===== src/rtl/seq_alu.sv =====
// Handshaked WIDTH-bit ALU with registered result/flags and an iterative
// shift-add multiplier that stalls the input side while it runs.
module seq_alu #(
  parameter  int WIDTH = 16,
  localparam int SHW   = $clog2(WIDTH)
) (
  input  logic             clk,
  input  logic             rst_n,
  input  logic             in_valid,
  output logic             in_ready,
  input  logic [2:0]       op,
  input  logic [WIDTH-1:0] x,
  input  logic [WIDTH-1:0] y,
  input  logic             cin,
  output logic             out_valid,
  input  logic             out_ready,
  output logic [WIDTH-1:0] res,
  output logic             cout,
  output logic             ov,
  output logic             zero,
  output logic             slt,
  output logic             gt,
  output logic             busy
);

  typedef enum logic {S_IDLE, S_MUL} state_t;

  localparam logic [2:0] OP_ADD = 3'b000, OP_AND = 3'b001, OP_OR  = 3'b010,
                         OP_SLT = 3'b011, OP_SUB = 3'b100, OP_XOR = 3'b101,
                         OP_SLL = 3'b110, OP_MUL = 3'b111;

  state_t           state_q, state_d;
  logic [SHW:0]     cnt_q, cnt_d;
  logic [WIDTH-1:0] acc_q, acc_d, mcand_q, mcand_d, mplier_q, mplier_d;
  logic             slt_p_q, slt_p_d, gt_p_q, gt_p_d;
  logic             out_valid_q, out_valid_d;
  logic [WIDTH-1:0] res_q, res_d;
  logic             cout_q, cout_d, ov_q, ov_d, zero_q, zero_d;
  logic             slt_q, slt_d, gt_q, gt_d;

  logic             accept, is_sub, is_arith, lt_w, gt_w;
  logic [WIDTH-1:0] b_eff, sum, alu_res, acc_next;
  logic             carry;

  always_comb begin
    in_ready = (state_q == S_IDLE) && (!out_valid_q || out_ready);
    accept   = in_valid && in_ready;
    is_sub   = (op == OP_SUB);
    is_arith = (op == OP_ADD) || is_sub;
    b_eff    = is_sub ? ~y : y;
    {carry, sum} = {1'b0, x} + {1'b0, b_eff} + (WIDTH+1)'(is_sub ? 1'b1 : cin);
    lt_w     = $signed(x) < $signed(y);
    gt_w     = $signed(x) > $signed(y);
    acc_next = acc_q + (mplier_q[0] ? mcand_q : '0);

    case (op)
      OP_ADD, OP_SUB: alu_res = sum;
      OP_AND:         alu_res = x & y;
      OP_OR:          alu_res = x | y;
      OP_SLT:         alu_res = {{(WIDTH-1){1'b0}}, lt_w};
      OP_XOR:         alu_res = x ^ y;
      OP_SLL:         alu_res = x << y[SHW-1:0];
      default:        alu_res = '0;
    endcase

    state_d     = state_q;
    cnt_d       = cnt_q;
    acc_d       = acc_q;
    mcand_d     = mcand_q;
    mplier_d    = mplier_q;
    slt_p_d     = slt_p_q;
    gt_p_d      = gt_p_q;
    out_valid_d = out_valid_q;
    res_d       = res_q;
    cout_d      = cout_q;
    ov_d        = ov_q;
    zero_d      = zero_q;
    slt_d       = slt_q;
    gt_d        = gt_q;

    case (state_q)
      S_IDLE: begin
        if (out_valid_q && out_ready) out_valid_d = 1'b0;
        if (accept) begin
          if (op == OP_MUL) begin
            state_d  = S_MUL;
            cnt_d    = (SHW+1)'(WIDTH);
            acc_d    = '0;
            mcand_d  = x;
            mplier_d = y;
            slt_p_d  = lt_w;
            gt_p_d   = gt_w;
          end else begin
            out_valid_d = 1'b1;
            res_d       = alu_res;
            cout_d      = is_arith && carry;
            ov_d        = is_arith && (x[WIDTH-1] == b_eff[WIDTH-1])
                                   && (sum[WIDTH-1] != x[WIDTH-1]);
            zero_d      = (alu_res == '0);
            slt_d       = lt_w;
            gt_d        = gt_w;
          end
        end
      end
      S_MUL: begin
        acc_d    = acc_next;
        mcand_d  = mcand_q << 1;
        mplier_d = mplier_q >> 1;
        cnt_d    = cnt_q - (SHW+1)'(1);
        // Last step publishes the product straight from the adder output.
        if (cnt_q == (SHW+1)'(1)) begin
          state_d     = S_IDLE;
          out_valid_d = 1'b1;
          res_d       = acc_next;
          cout_d      = 1'b0;
          ov_d        = 1'b0;
          zero_d      = (acc_next == '0);
          slt_d       = slt_p_q;
          gt_d        = gt_p_q;
        end
      end
      default: state_d = S_IDLE;
    endcase
  end

  always_ff @(posedge clk or negedge rst_n) begin
    if (!rst_n) begin
      state_q     <= S_IDLE;
      cnt_q       <= '0;
      acc_q       <= '0;
      mcand_q     <= '0;
      mplier_q    <= '0;
      slt_p_q     <= 1'b0;
      gt_p_q      <= 1'b0;
      out_valid_q <= 1'b0;
      res_q       <= '0;
      cout_q      <= 1'b0;
      ov_q        <= 1'b0;
      zero_q      <= 1'b0;
      slt_q       <= 1'b0;
      gt_q        <= 1'b0;
    end else begin
      state_q     <= state_d;
      cnt_q       <= cnt_d;
      acc_q       <= acc_d;
      mcand_q     <= mcand_d;
      mplier_q    <= mplier_d;
      slt_p_q     <= slt_p_d;
      gt_p_q      <= gt_p_d;
      out_valid_q <= out_valid_d;
      res_q       <= res_d;
      cout_q      <= cout_d;
      ov_q        <= ov_d;
      zero_q      <= zero_d;
      slt_q       <= slt_d;
      gt_q        <= gt_d;
    end
  end

  assign out_valid = out_valid_q;
  assign res       = res_q;
  assign cout      = cout_q;
  assign ov        = ov_q;
  assign zero      = zero_q;
  assign slt       = slt_q;
  assign gt        = gt_q;
  assign busy      = (state_q == S_MUL);

endmodule


===== config.mk =====
export PLATFORM = ihp-sg13g2
export DESIGN_NAME = seq_alu
export DESIGN_NICKNAME = d
export VERILOG_FILES = /design/src/rtl/seq_alu.sv
export SDC_FILE = /design/constraint.sdc
export NUM_CORES = 1
export LEC_CHECK = 0
export BUFFER_PORTS_ARGS = -buffer_cell sg13g2_buf_1
export CAP_MARGIN = 20
export CORE_MARGIN = 24
export CORE_UTILIZATION = 55
export DETAILED_ROUTE_END_ITERATION = 8
export GPL_TIMING_DRIVEN = 0
export PLACE_DENSITY = 0.75
export SLEW_MARGIN = 5
export SYNTH_ARGS = -nofsm -noshare
export SYNTH_HDL_FRONTEND = slang
export SYNTH_SLANG_ARGS = --single-unit

===== constraint.sdc =====
create_clock -name clk -period 2.6 [get_ports clk]
set_clock_uncertainty 0.1 [all_clocks]
set_input_delay 0.26 -clock clk [delete_from_list [all_inputs] [get_ports clk]]
set_output_delay 0.26 -clock clk [all_outputs]
set_load 0.01 [all_outputs]

* Yosys cells after proc, flatten, opt, wreduce, memory -nomap -nowiden
Cells that the tools add are included.
** Storage, ports and cells
- Input port bits :: 40
- Register bits :: 78
** Operators by class
- Add/subtract/negate cells :: 4
- Order comparisons :: 2
- Shift operators :: 1
- Equality and inequality tests :: 14
- Reduce and logical (&&, ||, !) cells :: 16
- Mux-type cells :: 48
- Bitwise gates (word level) :: 5
** Operators by type and width (number)
- $mux W16 :: 11
- $pmux W16 S2 :: 4
- $pmux W16 S6 :: 1
- $logic_not A16 Y1 :: 2
- $mux W1 :: 22
- $add A16 B16 Y17 :: 1
- $add A17 B1 Y17 :: 1
- $add A16 B16 Y16 :: 1
- $and A16 B16 Y16 :: 1
- $gt A16 B16 Y1 :: 1
- $lt A16 B16 Y1 :: 1
- $not A16 Y16 :: 1
- $or A16 B16 Y16 :: 1
- $shl A16 B4 Y16 :: 1
- $xor A16 B16 Y16 :: 1
- $pmux W1 S2 :: 7
- $eq A3 B3 Y1 const B :: 4
- $mux W5 :: 2
- $pmux W5 S2 :: 1
- $eq A3 B2 Y1 const B :: 2
- $logic_and A1 B1 Y1 :: 6
- $reduce_and A3 Y1 :: 2
- $eq A5 B1 Y1 const B :: 1
- $sub A5 B1 Y5 const B :: 1
- other kinds (11) :: 14

* Depth between registers and ports, before layout
- Depth in word-level cells :: 9
- Gate-level depth with buffers :: 22

* Worst setup path before layout
Ideal clock, no wire load.
- Kind :: input port to flip-flop
- From :: input port op[0]
- To :: register zero_q, in the netlist zero
- Buffers on the path :: 5
- Cell stages on the path :: 19
- Arrival :: 2.493 ns
- Required time :: 2.373 ns
- Path slack :: -0.120 ns
- Library setup time :: 0.127 ns
- Cells stage by stage :: buf_8 or2_1 buf_8 buf_16 o21ai_1 and4_1 buf_8 nand4_1 a21o_1 a221oi_1 buf_4 o21ai_1 o21ai_1 a21oi_2 mux2_1 nand4_1 or4_1 or4_1 o21ai_1
** On the way
- Word-level cells in the longest chain between the ends :: 9
- Elaborated cells on any way between the ends :: 20
- Classes of those cells :: 2 x add/sub; 8 x eq/ne; 6 x mux; 4 x reduce/logical
** RTL lines
- from (decl) :: RTL line 11 : input logic [2:0] op,
- $eq A3 B3 Y1 :: RTL line 48, 56
- $mux W16 :: RTL line 50 : b_eff = is_sub ? ~y : y;
- $add A16 B16 Y17 :: RTL line 51 : {carry, sum} = {1'b0, x} + {1'b0, b_eff} + (WIDTH+1)'(is_sub ? 1'b1 : cin);
- $add A17 B1 Y17 :: RTL line 51
- $pmux W16 S6 :: RTL line 56 : case (op)
- $logic_not A16 Y1 :: RTL line 99 : zero_d = (alu_res == '0);
- $mux W1 :: RTL line 85 : if (op == OP_MUL) begin
- $mux W1 :: RTL line 84 : if (accept) begin
- $pmux W1 S2 :: RTL line 81 : case (state_q)
- to (signal assigned) :: RTL line 154 : zero_q <= zero_d;
- to (decl) :: RTL line 38 : logic cout_q, cout_d, ov_q, ov_d, zero_q, zero_d;
Several ways; a longest one is shown, not always the timed one. The select of a mux whose other input is x is not followed.
A chain may end at the register's enable or synchronous reset.

* Worst setup path after layout
- From :: input port op[2]
- To :: register res_q[13], in the netlist res[13]
** On the way
- Word-level cells in the longest chain between the ends :: 8
- Elaborated cells on any way between the ends :: 19
- Classes of those cells :: 2 x add/sub; 8 x eq/ne; 6 x mux; 3 x reduce/logical
** RTL lines
- $eq A3 B3 Y1 :: RTL line 48, 56
- $mux W16 :: RTL line 50
- $add A16 B16 Y17 :: RTL line 51
- $add A17 B1 Y17 :: RTL line 51
- $pmux W16 S6 :: RTL line 56
- $mux W16 :: RTL line 85
- $mux W16 :: RTL line 84
- $pmux W16 S2 :: RTL line 81
- to (signal assigned) :: RTL line 151 : res_q <= res_d;
- to (decl) :: RTL line 37 : logic [WIDTH-1:0] res_q, res_d;
Several ways; a longest one is shown, not always the timed one. The select of a mux whose other input is x is not followed.

==> metrics.md <==
| Metric | Value |
|---|---|
| Via Count | 9896 |
| Clk root buf | buf_8 |
| R2r setup slk | about 0.030 ns |
| CTS tree | done |
| Highest clock rate | approximately 360 MHz |
| Cell internal pwr | a little over 4 mW |
| CTS max path bufs | 2 |
| CTS HTree Levels | 4 |
| Routed wire length per instance | between 20 and 30 um |
| Total power | about 6 mW |
| Cell Chain, Critical Path | buf_2, inv_4, buf_4, buf_8, nor2_2, buf_8, buf_16, nand3_1, nand4_1, and4_1, a221oi_1, buf_4, buf_1, o21ai_1, buf_2, nand3_1, a21o_1, a22oi_1, buf_2, or3_1, nand3_1, o21ai_1, a21oi_1 |
| Sw Pwr | ~2 mW |
| Die area | around 45000 um^2 |
| Fin crit period | 2.770 ns |
| First-pass GRT wire length | between 60 and 70 mm |
| Final Max Slew Viols | 0 |
| PD cells | approximately 350 nW/um^2 |
| Sequential share of power | 0.409 |
| Final setup vio count | 5 |
| Crit path kind | input pin to register |
| Metal2 Usage GRT | 0.2988 |
| ANT cells | 0 |
| Commonest non-fill, non-tap cell in the layout | buf_1 |
| Largest family of logic cells by synthesized area | simple AND/OR/NAND/NOR gates |
| TAP cells | 0 |
| Dpl hpwl | around 34 mm |
| RD Place Congestion | between 0.6 and 0.7 |
| Most frequent cells in the layout | buf_1, o21ai_1, nand2_1 |
| Placed Instance Area | ~16000 um^2 |
| Hold Crit Class | input pin to register |
| Start point of the critical path | op[2] |
| Rows | between 40 and 50 |
| Worst skew pair latency | around 0.30 ns |
| Top_reg_cell synth | dfrbpq_1 |
| Layout area overhead | 15.38% |
| Clock share of power | 0.218 |
| Reg2Reg Depth | 15 |
| CTS Buf Count | 17 |
| # DRC | 0 |
| Fin worst setup slack | -0.1699 ns |
| CP max stage cell | o21ai_1 |
| Netlist cell types | 35 |
| Nets | about 1400 |
| # port buffers | 37 |
| VDD IR max | 9.015 mV |
| Leak Pwr | around 640 nW |
| GR peak layer | Metal2 |
| Max_cap viols | 0 |
| Mux share of post-synthesis cell area | 0.05871 |
| Post-route ant nets | 0 |
| Critical path endpoint | res[13] |
| Syn nets | between 1000 and 1500 |
| Metal3 usage | 0.1869 |
| Gr usage total | 0.1216 |
| Switching Share | 0.3241 |
| Critical path peak fanout | 8 |
| Die X | about 210 um |
| Failing checks | max-fanout violations, negative setup slack |
| Syn Area/Cell | between 10 and 15 um^2 |
| Grt ovf | 0 |
| Delay of the slowest critical-path stage | between 0.2 and 0.3 ns |
| Combinational share of power | 0.374 |
| Antenna violations before repair | 0 |
| Pre-Repair DR Iteration Count | 5 |
| Ys Warns | 1 |
| Total wire length | between 40 and 50 mm |
| DRT iter0 DRCs | 965 |
| Via-to-Cell Ratio | 7.023 |
| Compound-cell area share of the yosys netlist | 0.2372 |
| Max-fanout violation count | 1 |
| Vert. Die Dim | 212.6 um |
| Final instance area | 17190 um^2 |
| Core area | between 20000 and 30000 um^2 |
| Flops & latches, synth | approximately 80 |
| Post-synthesis sequential area ratio | 0.2565 |
| End of the worst register-to-register path | zero |
| Final Hold Violating Endpoints | 0 |
| Worst-path clk slew | approximately 0.03 ns |
| Metal4 GRT Util | 0.01351 |
| RSZ-0062 raised after global routing | yes |
| Status | finished with violations |
| Boundary Pins | 64 |
| Post-Syn Area | approximately 15000 um^2 |
| Crit path DAT | roughly 2.8 ns |
| Initial core utilization | 0.5716 |
| Number of global-route vias before repair | around 9300 |
| Share of layout cells above drive strength 1 | 0.06458 |
| Hold-fix buffers, CTS | 0 |
| Crit path required time | 2.67 ns |
| Mapped Cells | 1212 |
| Period utilisation layout | 1.065 |
| Clock Sinks | between 70 and 80 |
| Max-Slew Margin vs Limit | 0.8124 |
| Xor and xnor fraction of the mapped netlist area | 0.07211 |
| Largest net degree at the start of global routing | 17 |
| Crit. End Element | register |
| Worst r2r src | mcand_q[0] |
| Post-synthesis simple-gate area fraction | 0.2825 |
| Worst setup SP type | input pin |
| Worst slew pin tran | ~0.47 ns |
[critical path, delay by kind of cell]
kind	cells	cell delay, ns
and+or+nand+nor	7	0.85
AOI/OAI and AO/OA	6	0.76
buffers and inverters	10	0.96
[how the worst min path moves through the flow]
stage / depth (start not counted) / startpoint / endpoint
final: 3 / x[0] / mcand_q[0]
after global routing: 3 / in_valid / out_valid
after CTS: 3 / in_valid / out_valid
after detailed placement: 2 / gt / gt
after global placement: 2 / gt / gt
after floorplan: 2 / slt_p_q / slt_p_q
[power by group through the flow]
stage | Sequential, mW | Combinational (mW) | Clock [mW]
finish | 2.46 | 2.25 | 1.31
global route | 2.50 | 2.47 | 1.37
CTS | 2.46 | 2.20 | 1.32
detailed placement | 2.47 | 2.16 | 0
global placement | 2.47 | 2.01 | 0
floorplan | 2.47 | 1.43 | 0
[stage by stage]
step                TNS, ns    util  setup slack, ns  hold WS (ns)  cells
floorplan           -0.1514       -         -0.07483        0.1632   1212
global placement     -3.229  0.5827          -0.5530        0.1694   1249
detailed placement   -17.49  0.6106          -0.9129        0.1740   1349
CTS                 -0.1127  0.6534         -0.04268       0.09123   1398
global route         -1.548  0.6595          -0.2629       0.09539   1409
finish              -0.6276  0.6595          -0.1699        0.1129   1409
[what timing repair did]
item / in CTS / in global routing
setup buffers: 32 / 13
setup endpoints to repair: 18 / 17
hold endpoints to repair: 0 / 0
pin swaps: 27 / 22
gates resized for setup: 29 / 23
[cell type report]
type / count / area [um^2]
Multi-Input combinational cell: 959 / 9761
Fill cell: 1422 / 8874
Sequential cell: 78 / 3821
Timing Repair Buffer: 180 / 1470
Buffer: 128 / 1125
Clock buffer: 17 / 749.3
Inverter: 45 / 250.4
Clock inverter: 2 / 10.89
[routing by layer]
metal   wire length [um]  part of all wire  vias up
Metal5               189            0.0045        -
Metal4              4633              0.11       28
Metal3             18070              0.43      684
Metal2             18930              0.45     4537
Metal1                 -                 -     4647
[registers in the layout, indices dropped and copies added, names as in the netlist, 5 cells and up]
signal and count:
acc_q 16, mcand_q 16, mplier_q 16, res 16, cnt_q 5
[cell families (layout without fill, tap and decap cells)]
family          count (synthesis)  after routing
compound gates                348            348
xor+xnor                       74             74
buf+inv                       175            372
flops                          78             78
mux                            46             46
simple gates                  491            491
[synth_stat cells, drive strengths merged (36+ instances only)]
master	count	area [um^2]
a21o	36	459.0
mux2	44	798.3
inv	45	246.8
buf	130	1138
dfrbpq	78	3821
nand2	141	1023
nand3	46	417.3
o21ai	147	1334
and2	42	381.0
a21oi	102	947.1
xnor2	48	696.7
nor2	102	751.2
nor3	36	326.6
Note: power is estimated with default switching activity, not from simulation.
